**config.mk**
```make
export PLATFORM = asap7
export DESIGN_NAME = ps2_rx_buffered_flat
export DESIGN_NICKNAME = d
export VERILOG_FILES = /design/src/rtl/ps2_rx_buffered_pkg.sv /design/src/rtl/ps2_rx_buffered_if.sv /design/src/rtl/ps2_rx_fifo.sv /design/src/rtl/ps2_rx_buffered.sv /design/src/flat_wrapper.sv
export SDC_FILE = /design/constraint.sdc
export NUM_CORES = 1
export LEC_CHECK = 0
export BUFFER_PORTS_ARGS = -buffer_cell BUFx4_ASAP7_75t_R
export CORE_MARGIN = 1
export CORE_UTILIZATION = 56
export CORNER = BC
export DETAILED_ROUTE_END_ITERATION = 6
export MAX_ROUTING_LAYER = M5
export PLACE_DENSITY = 0.78
export RECOVER_POWER = 50
export SYNTH_ARGS = -nofsm -noshare
export SYNTH_HDL_FRONTEND = slang
export SYNTH_SLANG_ARGS = --single-unit
```
**constraint.sdc**
```tcl
# times in ps, capacitances in fF
create_clock -name clk_i -period 220 [get_ports clk_i]
set_clock_uncertainty 5 [all_clocks]
set_input_delay 22 -clock clk_i [delete_from_list [all_inputs] [get_ports clk_i]]
set_output_delay 22 -clock clk_i [all_outputs]
set_load 0.5 [all_outputs]
```
**src/rtl/ps2_rx_buffered_pkg.sv**
```systemverilog
// Shared types and constants for the PS/2 receive path.
package ps2_pkg;

    localparam int PS2_FRAME_BITS   = 11;
    localparam int PS2_PAYLOAD_BITS = 10;

    typedef enum logic [1:0] {
        RX_IDLE,
        RX_RECV,
        RX_CHECK
    } ps2_rx_state_t;

    // High when data plus parity bit do not have odd weight.
    function automatic logic odd_parity_err(input logic [8:0] dp);
        return ~^dp;
    endfunction

endpackage

```
**src/rtl/ps2_rx_buffered_if.sv**
```systemverilog
// Received-byte stream: head of queue with valid/ready handshake.
interface ps2_rx_buffered_if;
    import ps2_pkg::*;

    logic [7:0] rx_data_o;
    logic       rx_perr_o;
    logic       rx_valid_o;
    logic       rx_ready_i;

    modport master (
        output rx_data_o,
        output rx_perr_o,
        output rx_valid_o,
        input  rx_ready_i
    );

    modport slave (
        input  rx_data_o,
        input  rx_perr_o,
        input  rx_valid_o,
        output rx_ready_i
    );

endinterface

```
**src/rtl/ps2_rx_fifo.sv**
```systemverilog
// First-word-fall-through queue; full queue accepts a push when popped.
module ps2_rx_fifo
    import ps2_pkg::*;
#(
    parameter int WIDTH = 9,
    parameter int DEPTH = 4
) (
    input  logic             clk_i,
    input  logic             reset_i,
    input  logic             push_i,
    input  logic [WIDTH-1:0] wdata_i,
    input  logic             pop_i,
    output logic [WIDTH-1:0] rdata_o,
    output logic             full_o,
    output logic             empty_o
);

    localparam int AW = $clog2(DEPTH);

    logic [WIDTH-1:0] mem_q [0:DEPTH-1];
    logic [AW-1:0]    wr_q;
    logic [AW-1:0]    rd_q;
    logic [AW:0]      cnt_q;
    logic             do_push;
    logic             do_pop;

    assign empty_o = (cnt_q == '0);
    assign full_o  = (cnt_q == (AW+1)'(DEPTH));
    assign do_pop  = pop_i & ~empty_o;
    assign do_push = push_i & (~full_o | do_pop);
    // Empty head reads as zero so the output is clean after reset.
    assign rdata_o = empty_o ? '0 : mem_q[rd_q];

    always_ff @(posedge clk_i) begin
        if (do_push) mem_q[wr_q] <= wdata_i;
    end

    always_ff @(posedge clk_i or posedge reset_i) begin
        if (reset_i) begin
            wr_q  <= '0;
            rd_q  <= '0;
            cnt_q <= '0;
        end else begin
            if (do_push) wr_q <= wr_q + AW'(1);
            if (do_pop)  rd_q <= rd_q + AW'(1);
            cnt_q <= cnt_q + (AW+1)'(do_push)
                           - (AW+1)'(do_pop);
        end
    end

endmodule

```
**src/rtl/ps2_rx_buffered.sv**
```systemverilog
// PS/2 device-to-host receiver: clock filter, frame FSM, output queue.
module ps2_rx_buffered
    import ps2_pkg::*;
#(
    parameter int FILTER_LEN     = 8,
    parameter int TIMEOUT_CYCLES = 100000,
    parameter int FIFO_DEPTH     = 4
) (
    input  logic clk_i,
    input  logic reset_i,
    input  logic rx_en_i,
    input  logic ps2c_i,
    input  logic ps2d_i,
    ps2_rx_buffered_if.master rx,
    output logic busy_o,
    output logic frame_err_o,
    output logic timeout_o,
    output logic overflow_o
);

    localparam int TW = $clog2(TIMEOUT_CYCLES + 1);
    localparam logic [TW-1:0] TMO_LIM = TW'(TIMEOUT_CYCLES - 1);

    logic [FILTER_LEN-1:0]       filt_q, filt_d;
    logic                        fclk_q, fclk_d;
    logic                        fall;
    logic [1:0]                  dsync_q;
    logic                        dbit;
    ps2_rx_state_t               state_q, state_d;
    logic [3:0]                  cnt_q, cnt_d;
    logic [TW-1:0]               tmo_q, tmo_d;
    logic [PS2_PAYLOAD_BITS-1:0] sh_q, sh_d;
    logic                        push;
    logic                        pop;
    logic                        full;
    logic                        empty;
    logic [8:0]                  wdata;
    logic [8:0]                  rdata;

    assign filt_d = {filt_q[FILTER_LEN-2:0], ps2c_i};
    assign dbit   = dsync_q[1];

    always_comb begin
        fclk_d = fclk_q;
        if (&filt_q)       fclk_d = 1'b1;
        else if (~|filt_q) fclk_d = 1'b0;
    end

    assign fall = fclk_q & ~fclk_d;

    always_comb begin
        state_d     = state_q;
        cnt_d       = cnt_q;
        tmo_d       = tmo_q;
        sh_d        = sh_q;
        push        = 1'b0;
        frame_err_o = 1'b0;
        timeout_o   = 1'b0;
        overflow_o  = 1'b0;
        unique case (state_q)
            RX_IDLE: begin
                if (fall && rx_en_i && !dbit) begin
                    state_d = RX_RECV;
                    cnt_d   = '0;
                    tmo_d   = '0;
                end
            end
            RX_RECV: begin
                if (fall) begin
                    sh_d  = {dbit, sh_q[PS2_PAYLOAD_BITS-1:1]};
                    cnt_d = cnt_q + 4'd1;
                    tmo_d = '0;
                    if (cnt_q == 4'd9) state_d = RX_CHECK;
                end else if (tmo_q == TMO_LIM) begin
                    timeout_o = 1'b1;
                    tmo_d     = '0;
                    state_d   = RX_IDLE;
                end else begin
                    tmo_d = tmo_q + TW'(1);
                end
            end
            RX_CHECK: begin
                state_d = RX_IDLE;
                if (!sh_q[9]) begin
                    frame_err_o = 1'b1;
                end else begin
                    push       = 1'b1;
                    overflow_o = full & ~pop;
                end
            end
            default: state_d = RX_IDLE;
        endcase
    end

    always_ff @(posedge clk_i or posedge reset_i) begin
        if (reset_i) begin
            filt_q  <= '1;
            fclk_q  <= 1'b1;
            dsync_q <= 2'b11;
            state_q <= RX_IDLE;
            cnt_q   <= '0;
            tmo_q   <= '0;
            sh_q    <= '0;
        end else begin
            filt_q  <= filt_d;
            fclk_q  <= fclk_d;
            dsync_q <= {dsync_q[0], ps2d_i};
            state_q <= state_d;
            cnt_q   <= cnt_d;
            tmo_q   <= tmo_d;
            sh_q    <= sh_d;
        end
    end

    assign busy_o = (state_q != RX_IDLE);
    assign wdata  = {odd_parity_err(sh_q[8:0]), sh_q[7:0]};
    assign pop    = rx.rx_ready_i & ~empty;

    ps2_rx_fifo #(
        .WIDTH (9),
        .DEPTH (FIFO_DEPTH)
    ) u_fifo (
        .clk_i   (clk_i),
        .reset_i (reset_i),
        .push_i  (push),
        .wdata_i (wdata),
        .pop_i   (pop),
        .rdata_o (rdata),
        .full_o  (full),
        .empty_o (empty)
    );

    assign rx.rx_valid_o = ~empty;
    assign rx.rx_data_o  = rdata[7:0];
    assign rx.rx_perr_o  = rdata[8];

endmodule

```
**src/flat_wrapper.sv**
```systemverilog
// flat-port wrapper written by rule: the top's interface ports become plain ports
module ps2_rx_buffered_flat import ps2_pkg::*;
#(
    parameter int FILTER_LEN     = 8,
    parameter int TIMEOUT_CYCLES = 100000,
    parameter int FIFO_DEPTH     = 4
)
  (clk_i, reset_i, rx_en_i, ps2c_i, ps2d_i, busy_o, frame_err_o, timeout_o, overflow_o, rx_rx_data_o, rx_rx_perr_o, rx_rx_valid_o, rx_rx_ready_i);
  ps2_rx_buffered_if rx_i ();
  input  logic clk_i;
  input  logic reset_i;
  input  logic rx_en_i;
  input  logic ps2c_i;
  input  logic ps2d_i;
  output logic busy_o;
  output logic frame_err_o;
  output logic timeout_o;
  output logic overflow_o;
  output wire logic [$bits(rx_i.rx_data_o)-1:0] rx_rx_data_o;
  output wire logic [$bits(rx_i.rx_perr_o)-1:0] rx_rx_perr_o;
  output wire logic [$bits(rx_i.rx_valid_o)-1:0] rx_rx_valid_o;
  input wire logic [$bits(rx_i.rx_ready_i)-1:0] rx_rx_ready_i;
  assign rx_rx_data_o = rx_i.rx_data_o;
  assign rx_rx_perr_o = rx_i.rx_perr_o;
  assign rx_rx_valid_o = rx_i.rx_valid_o;
  assign rx_i.rx_ready_i = rx_rx_ready_i;
  ps2_rx_buffered #(.FILTER_LEN(FILTER_LEN), .TIMEOUT_CYCLES(TIMEOUT_CYCLES), .FIFO_DEPTH(FIFO_DEPTH)) u_core (.clk_i(clk_i), .reset_i(reset_i), .rx_en_i(rx_en_i), .ps2c_i(ps2c_i), .ps2d_i(ps2d_i), .rx(rx_i), .busy_o(busy_o), .frame_err_o(frame_err_o), .timeout_o(timeout_o), .overflow_o(overflow_o));
endmodule
```
After elaboration in Yosys (flattened, before gate mapping)
Memories as Yosys holds them, arrays and structs flattened.
Index checks and enable logic that the tools add are counted.
{"block": "totals", "register_bits": 51, "ram_bits": 36, "inputBits": 6, "out_inout_bits": 14, "wordCells": 76, "n_memories": 1}
{"memory": "u_core.u_fifo.mem_q", "words": 4, "word_bits": 9, "read_ports": 1, "rd_clocked_by_memory_dff": 0, "write_ports": 1, "line": "ps2_rx_fifo.sv:20", "rtl": "logic [WIDTH-1:0] mem_q [0:DEPTH-1];"}
{"block": "classes", "add_sub_neg": 6, "eq_ne": 9, "muxes": 26, "bitwise_logic": 10, "n_reduce_logical": 14}
{"op": "$mux 17", "n": 3}
{"op": "$pmux 17 s2", "n": 1}
{"op": "$add 17x1->17 const B", "n": 1}
{"op": "$eq 17x17->1 const B", "n": 1}
{"op": "$mux 1", "n": 13}
{"op": "$mux 9", "n": 1}
{"op": "$reduce_xnor 9->1", "n": 1}
{"op": "$mux 2", "n": 4}
{"op": "$mux 4", "n": 2}
{"op": "$pmux 4 s2", "n": 1}
{"op": "$reduce_and 8->1", "n": 1}
{"op": "$reduce_or 8->1", "n": 1}
{"op": "$reduce_and 3->1", "n": 2}
{"op": "$and 1x1->1", "n": 5}
{"op": "$add 2x1->2 const B", "n": 2}
{"op": "$add 4x1->4 const B", "n": 1}
{"op": "$eq 4x4->1 const B", "n": 1}
{"op": "$ne 2x1->1 const B", "n": 2}
{"op": "$not 1->1", "n": 4}
{"op": "$pmux 2 s2", "n": 1}
{"op": "$reduce_and 2->1", "n": 2}
{"op": "$reduce_bool 2->1", "n": 2}
{"op": "$add 3x1->3", "n": 1}
{"op": "$eq 3x3->1 const B", "n": 1}
{"op": "other kinds (10)", "n": 11}

Depth between registers and ports, before layout
Gate-level depths: netlist of run 1.
{"block": "depth", "ltp_word": 9, "mapped_depth": 8, "ltp_nobuf": 8}

Hierarchy
A second synthesis of run 1 with hierarchy kept.
{"block": "unflattened", "cells_unflattened": 478, "hier_area_um2": 67.389}
{"mod": "ps2_rx_buffered", "instances": 1, "cells_per_inst": 248, "area_each_um2": 35.488, "seq_area_each_um2": 16.680}
{"mod": "ps2_rx_fifo", "instances": 1, "cells_per_inst": 230, "area_each_um2": 31.901, "seq_area_each_um2": 13.151}

Least setup slack after synthesis of run 1
Ideal clock, no wire load.
{"block": "synth_path", "path_kind": "register to register", "startpoint": "reg u_core.u_fifo.cnt_q[1]", "endpoint": "reg u_core.u_fifo.cnt_q[2]", "setup_ps": 14.7, "t_arrival_ps": 214.8, "required_time_ps": 200.3, "slack_ps": -14.5, "path_stages_with_launch": 8, "path_buffers": 0, "period_less_slack_ps": 234.5, "path_cell_list": "DFFASRHQNx1 > AND4x1 > NOR2x1 > OR2x2 > AOI21x1 > FAx1 > XNOR2x2 > XNOR2x2"}
{"block": "synth_via", "elab_chain_cells": 8, "word_cells_on_any_way": 10, "classes_between": "2 x add/sub; 1 x eq/ne; 6 x bitwise; 1 x reduce/logical"}
{"item": "from (decl)", "line": "ps2_rx_fifo.sv:23", "rtl": "logic [AW:0] cnt_q;"}
{"item": "from (signal assigned)", "line": "ps2_rx_fifo.sv:46", "rtl": "cnt_q <= cnt_q + (AW+1)'(do_push)"}
{"item": "$logic_not 3->1", "line": "ps2_rx_fifo.sv:27", "rtl": "assign empty_o = (cnt_q == '0);"}
{"item": "$not 1->1", "line": "ps2_rx_fifo.sv:29, ps2_rx_buffered.sv:117"}
{"item": "$and 1x1->1", "line": "ps2_rx_buffered.sv:117", "rtl": "assign pop = rx.rx_ready_i & ~empty;"}
{"item": "$and 1x1->1", "line": "ps2_rx_fifo.sv:29", "rtl": "assign do_pop = pop_i & ~empty_o;"}
{"item": "$or 1x1->1", "line": "ps2_rx_fifo.sv:30", "rtl": "assign do_push = push_i & (~full_o | do_pop);"}
{"item": "$and 1x1->1", "line": "ps2_rx_fifo.sv:30"}
{"item": "$add 3x1->3", "line": "ps2_rx_fifo.sv:46"}
{"item": "$sub 3x1->3 (*)", "line": "ps2_rx_fifo.sv:47", "rtl": "- (AW+1)'(do_pop);"}
Every way passes the cells marked *; elsewhere a longest branch is shown, timed or not.
A chain may end at the register's enable or synchronous reset.

Final worst setup path of run 1
{"block": "layout_path", "startpoint": "reg u_core.u_fifo.rd_q[0]", "endpoint": "out rx_rx_data_o[1]"}
{"block": "layout_via", "elab_chain_cells": 2}
{"item": "from (decl)", "line": "ps2_rx_fifo.sv:22", "rtl": "logic [AW-1:0] rd_q;"}
{"item": "from (signal assigned)", "line": "ps2_rx_fifo.sv:45", "rtl": "if (do_pop) rd_q <= rd_q + AW'(1);"}
{"item": "$mem_v2 4x9"}
{"item": "$mux 9", "line": "ps2_rx_fifo.sv:32", "rtl": "assign rdata_o = empty_o ? '0 : mem_q[rd_q];"}
{"item": "to (decl)", "line": "flat_wrapper.sv:19", "rtl": "output wire logic [$bits(rx_i.rx_data_o)-1:0] rx_rx_data_o;"}
Every way passes these cells.

==> summary.txt, run 1 <==
maximum vdd drop = 6060 uV
Detailed Place HPWL = 781 um
WP data arrival = 198 ps
final setup TNS = -29.3 ps
DP Cell Count = 612
Root Buffer = BUFx4
CP peak stage delay = 50 ps
first-pass GRT wire length = 1810 um
clk buf depth = 2
DR pass1 iterations = 4
Placed Area = 72.3 um2
Hold Vio Cnt, Final = 0
CTS tree = done
Warnings, synthesis = 1
Seq. cell area = 29.8 um2
Total GRT Usage = 10.9%
Simple-Gate Fraction of Synth Area = 21.7%
worst path cell trace = BUFx10 > NAND2x1 > OA211x2 > OA21x2 > BUFx4
post-route setup slack = -5.25 ps
Rel. slew slack = 61.0%
worst hold path class = in -> reg
failing checks = negative setup slack
drt via density = 6.65
via count = 4305
initial DRC count = 92
worst slew pin tran = 125 ps
Fillers = 585
number of global-route vias before repair = 4027
Layout Area Growth over Synthesis = 18.3%
Setup-failing EPs final = 11
antenna viol nets, final = 0
Core Area = 113 um2
flops & latches, synth = 87
slowest CP cell = DFFASRHQNx1
row cnt = 39
total CTS buffers = 9
XOR/XNOR share of the synthesized area = 4.73%
main combinational cell family by area after synthesis = simple AND/OR/NAND/NOR gates
status = finished with violations
# clock sinks = 87
max cap viols = 0
Mapped Area = 64.4 um2
adder-cell share of the synthesized area = 0.317%
post-route cell area = 76.3 um2
Critical Path End Type = primary output
Layout Cells excl Fill = 647
Cells after Synth = 453
fmax = 4440 MHz
unrepaired setup endpoints after global routing = true
io pins = 20
Clock H-tree levels = 3
worst path bufs/invs = 2
distinct cell type count of the synthesized netlist = 32
Avg Cell Area, Syn = 0.142 um2
critical path peak fanout = 19
GPL Wtd Cong = 0.559
top-area cell type share of the netlist area = 30.0%
final period utilization = 102%
Compound-Gate Fraction of Synth Area = 19.8%
Placement Setup Slack = 4.23 ps
GRT Residual Overflow = 0
critical path's top delay family = flip-flops
Worst-Skew Late Latency = 49 ps
area leader, netlist = DFFASRHQNx1
Finished Core Util = 67.7%
Seq/Total Area, Yosys = 46.3%
Required @ worst endpoint = 193 ps
area of the multi-input gates = 30.2 um2
final slew viol count = 0
Initial Utilization = 57.2%
critical path type = reg -> out
share of cells above drive strength 1 = 35.5%
Nets = 571
Die Y = 12.7 um
minimum clock period = 225 ps
Residual DRC = 0
Clock transition at path regs = 20 ps
port bufs = 19
drt wl/cell = 1.70 um
Die Width = 12.7 um
P_leak = 48.5 nW
DRT Wirelength = 1100 um
Synth area leaders = DFFASRHQNx1 30%, DFFHQNx1 16%, AOI21x1 8.1%
die area = 162 um2
diode count = 0
startpoint types = flop
pwr dens = 12100 nW/um2
largest net degree at the start of global routing = 39
[routing by layer]
| metal | GRT usage [%] | part of all wire [%] | wire [um] | up-vias |
|---|---|---|---|---|
| M1 | - | - | - | 1697 |
| M2 | 18.2 | 37 | 411 | 2415 |
| M3 | 18.1 | 54 | 592 | 175 |
| M4 | 2.10 | 6.9 | 76 | 18 |
| M5 | 2.22 | 1.7 | 19 | 0 |
| M6 | - | 0 | 0 | 0 |
| M7 | - | 0 | 0 | - |
[cell type report]
class                      instances  share of cell area [%]
timing repair buffer              76                    9.37
clock inverter                     3                   0.382
tap                               78                    2.98
multi-input combinational        279                    39.6
tie                               51                    2.92
sequential                        87                    39.1
inverter                          60                    3.48
clock buffer                      13                    2.18
[cell usage after synthesis (all sizes together)]
master,instances
AO22,2
OAI21,4
INV,60
AND4,9
AND3,23
OA31,2
BUF,26
XOR2,3
AND2,44
OA211,21
OR2,4
AO21,10
NAND2,25
DFFASRHQN,51
TIEHI,1
OR5,7
OA21,13
XNOR2,16
NAND3,3
FA,1
NOR2,12
NOR3,3
OR3,12
OR4,8
AOI211,1
DFFHQN,36
AO221,7
AOI21,45
AO32,4
[report_power, final]
group	switching, mW	internal [mW]	leakage, nW
sequential	0.00533	0.470	10.1
combinational	0.0251	0.0127	36.8
clock	0.213	0.199	1.60
total	0.244	0.681	48.5
[what timing repair did]
action	in CTS	in global routing
setup endpoints to repair	11	14
endpoints found under the hold margin	3	0
gates resized for setup	5	8
setup buffers	9	2
gates cloned	0	1
pin swaps	7	5
hold buffers	7	0
[per-stage QoR]
step / hold WS, ps / power (mW)
final: 4.27 / 0.925
after global routing: 2.08 / 0.948
after CTS: 3.78 / 0.930
after detailed placement: 23.3 / 0.526
after global placement: 23.3 / 0.526
after floorplan: 7.03 / 0.517
[worst register-to-register path, stage delays in order, from the launching register on]
cell and delay, ps:
DFFASRHQNx1 45, OR5x1 40, BUFx3 19, OR5x1 38, OR5x1 34, NOR3x1 10, AO221x2 17
[registers in the layout, summed over array words and instances, names as in the netlist, 3 cells and up]
register,flops
u_core.u_fifo.mem_q,36
u_core.tmo_q,17
u_core.sh_q,10
u_core.filt_q,8
u_core.cnt_q,4
u_core.u_fifo.cnt_q,3
[cells by family after synthesis]
| kind of cell | after synthesis |
|---|---|
| adders and majority gates | 1 |
| DFF | 87 |
| xor gates and xnor gates | 19 |
| AOI/OAI and AO/OA | 109 |
| buffers and inverters | 86 |
| other | 1 |
| and+or+nand+nor | 150 |
[path summary, 6_finish.rpt]
check | start | to | slack [ps] | cells after the start
min in group asynchronous | reset_i | u_core.state_q[0] | 9 | 3
hold reg to reg | u_core.dsync_q[0] | u_core.dsync_q[1] | 27 | 1
setup / recovery | u_core.u_fifo.rd_q[0] | rx_rx_data_o[1] | -5 | 5
max in group asynchronous | reset_i | u_core.tmo_q[13] | 124 | 4
hold / removal | rx_rx_ready_i | u_core.u_fifo.rd_q[0] | 4 | 3
setup reg to reg | u_core.tmo_q[0] | u_core.tmo_q[16] | -1 | 6
[cells in the final DEF, fill, tap and decap left out, drive strengths merged, types with 7 or more instances in the layout]
| cell type | n |
|---|---|
| AND2 | 44 |
| AND3 | 23 |
| AND4 | 9 |
| AO21 | 10 |
| AO221 | 7 |
| AOI21 | 45 |
| BUF | 89 |
| DFFASRHQN | 51 |
| DFFHQN | 36 |
| INV | 63 |
| NAND2 | 25 |
| NOR2 | 12 |
| OA21 | 13 |
| OA211 | 21 |
| OR3 | 12 |
| OR4 | 8 |
| OR5 | 7 |
| TIEHI | 51 |
| XNOR2 | 16 |
Note: power is estimated with default switching activity, not from simulation.
==> run 2: changes to the inputs <==
--- a/config.mk
+++ b/config.mk
@@ -13,6 +13,7 @@
 export MAX_ROUTING_LAYER = M5
 export PLACE_DENSITY = 0.78
 export RECOVER_POWER = 50
+export SETUP_SLACK_MARGIN = 10.0
 export SYNTH_ARGS = -nofsm -noshare
 export SYNTH_HDL_FRONTEND = slang
 export SYNTH_SLANG_ARGS = --single-unit
==> run 2 against run 1 <==
Against the previous run: global-route usage increased by 0.12 points; critical path depth unchanged; routed wire length increased by 2.5%; utilization increased by 0.73 points; first-iteration DRC count decreased by 5.4%; the flow still finishes with violations (negative setup slack); fmax decreased by 0.23%; sequential cell count unchanged.
==> summary.txt, run 2 (synthesis results as in run 1) <==
Hold Path Origin = rx_rx_ready_i (unchanged)
Overall Power = 0.926 mW (was 0.925 mW)
Required @ worst endpoint = 193 ps (about the same)
Rel. slew slack = 60.2% (was 61.0%)
final slew viol count = 0 (unchanged)
clk buf depth = 2 (unchanged)
antenna viol nets, final = 0 (unchanged)
slowest CP cell = DFFASRHQNx1 (unchanged)
critical path's top delay family = flip-flops (unchanged)
Clock transition at path regs = 19 ps (was 20 ps)
drt wl/cell = 1.72 um (was 1.70 um)
Core Area = 113 um2 (unchanged)
CTS tree = done (unchanged)
final setup TNS = -34.9 ps (was -29.3 ps)
P_leak = 49.4 nW (was 48.5 nW)
Critical Path End Type = primary output (unchanged)
Root Buffer = BUFx4 (unchanged)
share of cells above drive strength 1 = 36.2% (was 35.5%)
via count = 4422 (was 4305)
number of global-route vias before repair = 4056 (was 4027)
post-route cell area = 77.1 um2 (was 76.3 um2)
unrepaired setup endpoints after global routing = true (unchanged)
Worst Setup SP = u_core.u_fifo.rd_q[0] (unchanged)
initial DRC count = 87 (was 92)
# clock sinks = 87 (unchanged)
critical path peak fanout = 19 (unchanged)
Detailed Place HPWL = 781 um (unchanged)
DR pass1 iterations = 4 (unchanged)
worst path cell trace = BUFx10 > NAND2x1 > OA211x2 > OA21x2 > BUFx4 (unchanged)
final period utilization = 103% (was 102%)
failing checks = negative setup slack (unchanged)
startpoint types = flop (unchanged)
Die Width = 12.7 um (unchanged)
Biggest register = u_core.u_fifo.mem_q (unchanged)
Nets = 579 (was 571)
maximum vdd drop = 6060 uV (about the same)
Placed Area = 72.3 um2 (unchanged)
most frequent cells in the layout = 58 x INVx1, 51 x DFFASRHQNx1, 51 x TIEHIx1 (unchanged)
Setup-failing EPs final = 11 (unchanged)
Hold Vio Cnt, Final = 0 (unchanged)
pwr dens = 12000 nW/um2 (was 12100 nW/um2)
biggest regs = u_core.u_fifo.mem_q (36), u_core.tmo_q (17), u_core.sh_q (10) (unchanged)
Initial Utilization = 57.2% (unchanged)
drt via density = 6.75 (was 6.65)
GRT Residual Overflow = 0 (unchanged)
largest net degree at the start of global routing = 39 (unchanged)
worst hold path class = in -> reg (unchanged)
Die Y = 12.7 um (unchanged)
max cap viols = 0 (unchanged)
Total GRT Usage = 11.0% (was 10.9%)
first-pass GRT wire length = 1830 um (was 1810 um)
WP data arrival = 199 ps (was 198 ps)
Finished Core Util = 68.5% (was 67.7%)
CP peak stage delay = 50 ps (about the same)
DRT Wirelength = 1130 um (was 1100 um)
minimum clock period = 226 ps (was 225 ps)
row cnt = 39 (unchanged)
Clock H-tree levels = 3 (unchanged)
Layout Area Growth over Synthesis = 19.6% (was 18.3%)
status = finished with violations (unchanged)
diode count = 0 (unchanged)
worst slew pin tran = 127 ps (was 125 ps)
Worst-Skew Late Latency = 49 ps (about the same)
Residual DRC = 0 (unchanged)
io pins = 20 (unchanged)
post-route setup slack = -5.76 ps (was -5.25 ps)
GPL Wtd Cong = 0.559 (unchanged)
total CTS buffers = 9 (unchanged)
Min Hold Slack = 4.86 ps (was 4.27 ps)
fmax = 4430 MHz (was 4440 MHz)
critical path type = reg -> out (unchanged)
most common cell after layout, fill and taps aside = INVx1 (unchanged)
max FFs per register = 36 (unchanged)
Fillers = 588 (was 585)
die area = 162 um2 (unchanged)
port bufs = 19 (unchanged)
worst path bufs/invs = 2 (unchanged)
FF-to-FF Start = u_core.tmo_q[3] (was u_core.tmo_q[0])
-- run 2: cell types whose count changed in the layout (fill, tap and decap cells not counted), sizes merged --
cell,delta
BUF,+5
OR4,+3
-- run 2: final timing paths --
kind	depth (start not counted)	slack, ps	end
worst max-delay path	5	-6	rx_rx_data_o[1]
worst min register to register	1	26	u_core.dsync_q[1]
max in group asynchronous	4	122	u_core.u_fifo.wr_q[0]
min in group asynchronous	3	10	u_core.state_q[0]
worst max register to register	6	-0.04	u_core.tmo_q[16]
worst min-delay path	3	5	u_core.u_fifo.rd_q[0]
-- run 2: stage by stage --
step,setup slack (ps),std cells
2_1_floorplan,-7.12,503
3_3_place_gp,6.46,612
3_5_place_dp,4.23,612
4_1_cts,-1.92,648
5_1_grt,-11.4,655
6_report,-5.76,655
-- run 2: power breakdown --
group          internal, mW  total (mW)  switching, mW
logic                0.0133      0.0389         0.0256
registers             0.470       0.475        0.00528
clock network         0.198       0.412          0.213
total                 0.682       0.926          0.244
-- run 2: cell type report --
cell class / count / area [um2] / area share [%]
clock buffer: 13 / 1.66 / 2.16
sequential: 87 / 29.8 / 38.7
clock inverter: 3 / 0.292 / 0.378
tie: 51 / 2.23 / 2.89
tap: 78 / 2.27 / 2.95
multi-input combinational: 282 / 30.6 / 39.7
inverter: 60 / 2.67 / 3.46
timing repair buffer: 81 / 7.55 / 9.80
-- run 2: timing repair --
action	4_1_cts	5_1_grt
gates resized for setup	11	8
setup endpoints to repair	25	51
endpoints found under the hold margin	3	0
hold buffers	7	0
cloned	0	4
pin swaps	16	10
setup buffers	13	3
-- run 2: tightest hold or removal path: stages --
cell     delay [ps]
BUFx4            16
AND2x2           15
XNOR2x2          18
-- run 2: metal layers --
metal	global-route usage (%)	share of wire [%]	up-vias	routed length (um)
M1	-	-	1722	-
M2	18.5	37	2455	416
M3	18.3	54	225	603
M4	2.10	7.8	20	88
M5	2.22	1.7	0	19
M6	-	0	0	0
M7	-	0	-	0
==> run 3: changes to the inputs <==
==> constraint.sdc (replaced) <==
# times in ps, capacitances in fF
create_clock -name clk_i -period 180 [get_ports clk_i]
set_clock_uncertainty 5 [all_clocks]
set_input_delay 18 -clock clk_i [delete_from_list [all_inputs] [get_ports clk_i]]
set_output_delay 18 -clock clk_i [all_outputs]
set_load 0.5 [all_outputs]
==> run 3 against run 2 <==
Against the previous run: global-route usage rose by 1.9 points; routed wire length rose by 16%; die area did not move; utilization rose by 7.9 points; count of clock-buffer cells in the layout fell by 2; power rose by 17%; the run still ends with negative setup slack unresolved; worst hold slack improved by 7.9 ps; critical path depth rose by 2; combinational power rose by 61%; first-iteration DRC count rose by 24%; sequential power rose by 22%; via count rose by 7.9%; critical endpoint is now timeout_o.
==> summary.txt, run 3 (synthesis results as in run 1) <==
drt wl/cell = 1.83 um (was 1.72 um)
unrepaired setup endpoints after global routing = true (unchanged)
max cap viols = 0 (unchanged)
row cnt = 39 (unchanged)
status = finished with violations (unchanged)
Die Y = 12.7 um (unchanged)
switching power = 0.318 mW (was 0.244 mW)
Seq pwr share = 53.3% (was 51.3%)
post-route cell area = 86.0 um2 (was 77.1 um2)
Required @ worst endpoint = 157 ps (was 193 ps)
startpoint types = flop (unchanged)
io pins = 20 (unchanged)
worst hold path class = in -> reg (unchanged)
share of cells above drive strength 1 = 44.5% (was 36.2%)
via count = 4771 (was 4422)
fmax = 4070 MHz
most frequent cells in the layout = 76 x BUFx3, 58 x INVx1, 51 x DFFASRHQNx1, 51 x TIEHIx1, 45 x AOI21x1 (was 58 x INVx1, 51 x DFFASRHQNx1, 51 x TIEHIx1)
drt via density = 6.71 (was 6.75)
Overall Power = 1.09 mW (was 0.926 mW)
Root Buffer = BUFx4 (unchanged)
final setup TNS = -1768 ps (was -34.9 ps)
Setup-failing EPs final = 73 (was 11)
die area = 162 um2 (unchanged)
worst slew pin tran = 204 ps (was 127 ps)
critical path type = reg -> out (unchanged)
Critical Path End Type = primary output (unchanged)
largest net degree at the start of global routing = 28 (was 39)
Int Pwr = 0.769 mW (was 0.682 mW)
GPL Wtd Cong = 0.538 (was 0.559)
Rel. slew slack = 36.2% (was 60.2%)
Clock H-tree levels = 3 (unchanged)
Detailed Place HPWL = 832 um (was 781 um)
clk buf depth = 2 (unchanged)
final slew viol count = 0 (unchanged)
CTS tree = done (unchanged)
Gate power share = 5.8% (was 4.2%)
antenna viol nets, final = 0 (unchanged)
failing checks = negative setup slack (unchanged)
DRT Wirelength = 1300 um (was 1130 um)
switching share of power = 29.3% (was 26.4%)
most common cell after layout, fill and taps aside = BUFx3 (was INVx1)
biggest regs = u_core.u_fifo.mem_q (36), u_core.tmo_q (17), u_core.sh_q (10) (unchanged)
maximum vdd drop = 6340 uV (was 6060 uV)
total CTS buffers = 9 (unchanged)
final period utilization = 137%
pwr dens = 12600 nW/um2 (was 12000 nW/um2)
post-route setup slack = -65.8 ps (was -5.76 ps)
P_leak = 62.4 nW (was 49.4 nW)
GRT Residual Overflow = 0 (unchanged)
DR pass1 iterations = 4 (unchanged)
Placement Setup Slack = -24.8 ps (was 4.23 ps)
Placed Area = 77.9 um2 (was 72.3 um2)
Initial Utilization = 57.2% (unchanged)
Core Area = 113 um2 (unchanged)
Worst-Skew Late Latency = 50 ps (was 49 ps)
Clock transition at path regs = 23 ps (was 19 ps)
number of global-route vias before repair = 4429 (was 4056)
# clock sinks = 87 (unchanged)
max FFs per register = 36 (unchanged)
Nets = 635 (was 579)
minimum clock period = 246 ps
diode count = 0 (unchanged)
Residual DRC = 0 (unchanged)
Biggest register = u_core.u_fifo.mem_q (unchanged)
initial DRC count = 108 (was 87)
critical path peak fanout = 3 (was 19)
Total GRT Usage = 13.0% (was 11.0%)
first-pass GRT wire length = 2090 um (was 1830 um)
Hold Vio Cnt, Final = 0 (unchanged)
Layout Area Growth over Synthesis = 33.5% (was 19.6%)
clock power share = 41.0% (was 44.5%)
Fillers = 495 (was 588)
WP data arrival = 223 ps (was 199 ps)
Die Width = 12.7 um (unchanged)
port bufs = 19 (unchanged)
==> run 3: path summary, 6_finish.rpt <==
check                                       start                     end  slack, ps  cells after the start
worst max-delay path              u_core.tmo_q[3]               timeout_o        -66                      7
worst min-delay path                       ps2c_i        u_core.filt_q[0]         13                      5
worst max register to register    u_core.tmo_q[3]         u_core.tmo_q[9]        -45                      8
worst min register to register  u_core.dsync_q[0]       u_core.dsync_q[1]         27                      1
max in group asynchronous                 reset_i         u_core.tmo_q[2]         44                      5
min in group asynchronous                 reset_i  u_core.u_fifo.cnt_q[2]         37                      4
==> run 3: repair_timing <==
action | in CTS | in global routing
gates cloned | 9 | 0
endpoints found under the hold margin | 16 | 0
pin swaps | 48 | 35
hold buffers | 10 | 0
resized for setup | 62 | 17
endpoints found under the setup margin | 83 | 86
setup buffers | 18 | 8
==> run 3: metal layers <==
metal	vias to the layer above	routed length, um	track usage [%]
M7	-	0	-
M3	258	730	22.3
M4	23	105	1.61
M2	2660	438	20.8
M6	0	0	-
M5	0	30	3.50
M1	1830	-	-
==> run 3: layout make-up <==
| cell class | instances | area (um2) | share of cell area [%] |
|---|---|---|---|
| Clock inverter | 5 | 0.700 | 0.814 |
| Tap cell | 78 | 2.27 | 2.64 |
| Multi-Input combinational cell | 281 | 32.4 | 37.6 |
| Inverter | 60 | 2.65 | 3.08 |
| Tie cell | 51 | 2.23 | 2.59 |
| Clock buffer | 11 | 1.15 | 1.34 |
| Sequential cell | 87 | 29.8 | 34.7 |
| Timing Repair Buffer | 138 | 14.8 | 17.2 |
==> run 3: per-stage QoR <==
step           std cells  utilization (%)  hold WS, ps
6_report             711             76.4         12.7
5_1_grt              711             76.4         8.98
4_1_cts              706             75.5         10.2
3_5_place_dp         654             69.2         19.3
3_3_place_gp         654             69.2         19.3
2_1_floorplan        503                -         3.03
==> run 3: power groups by stage <==
stage               combinational, mW  sequential [mW]  clock [mW]
floorplan                      0.0281            0.604           0
global placement               0.0543            0.601           0
detailed placement             0.0550            0.601           0
CTS                            0.0620            0.579       0.448
global route                   0.0659            0.580       0.473
finish                         0.0628            0.579       0.445
==> run 3: critical path, cell delays in order (launching register included) <==
cell and delay, ps:
DFFASRHQNx1 46, OR5x1 39, BUFx3 17, INVx2 6, AND4x2 27, BUFx6f 14
AND2x4 13, BUFx6f 10
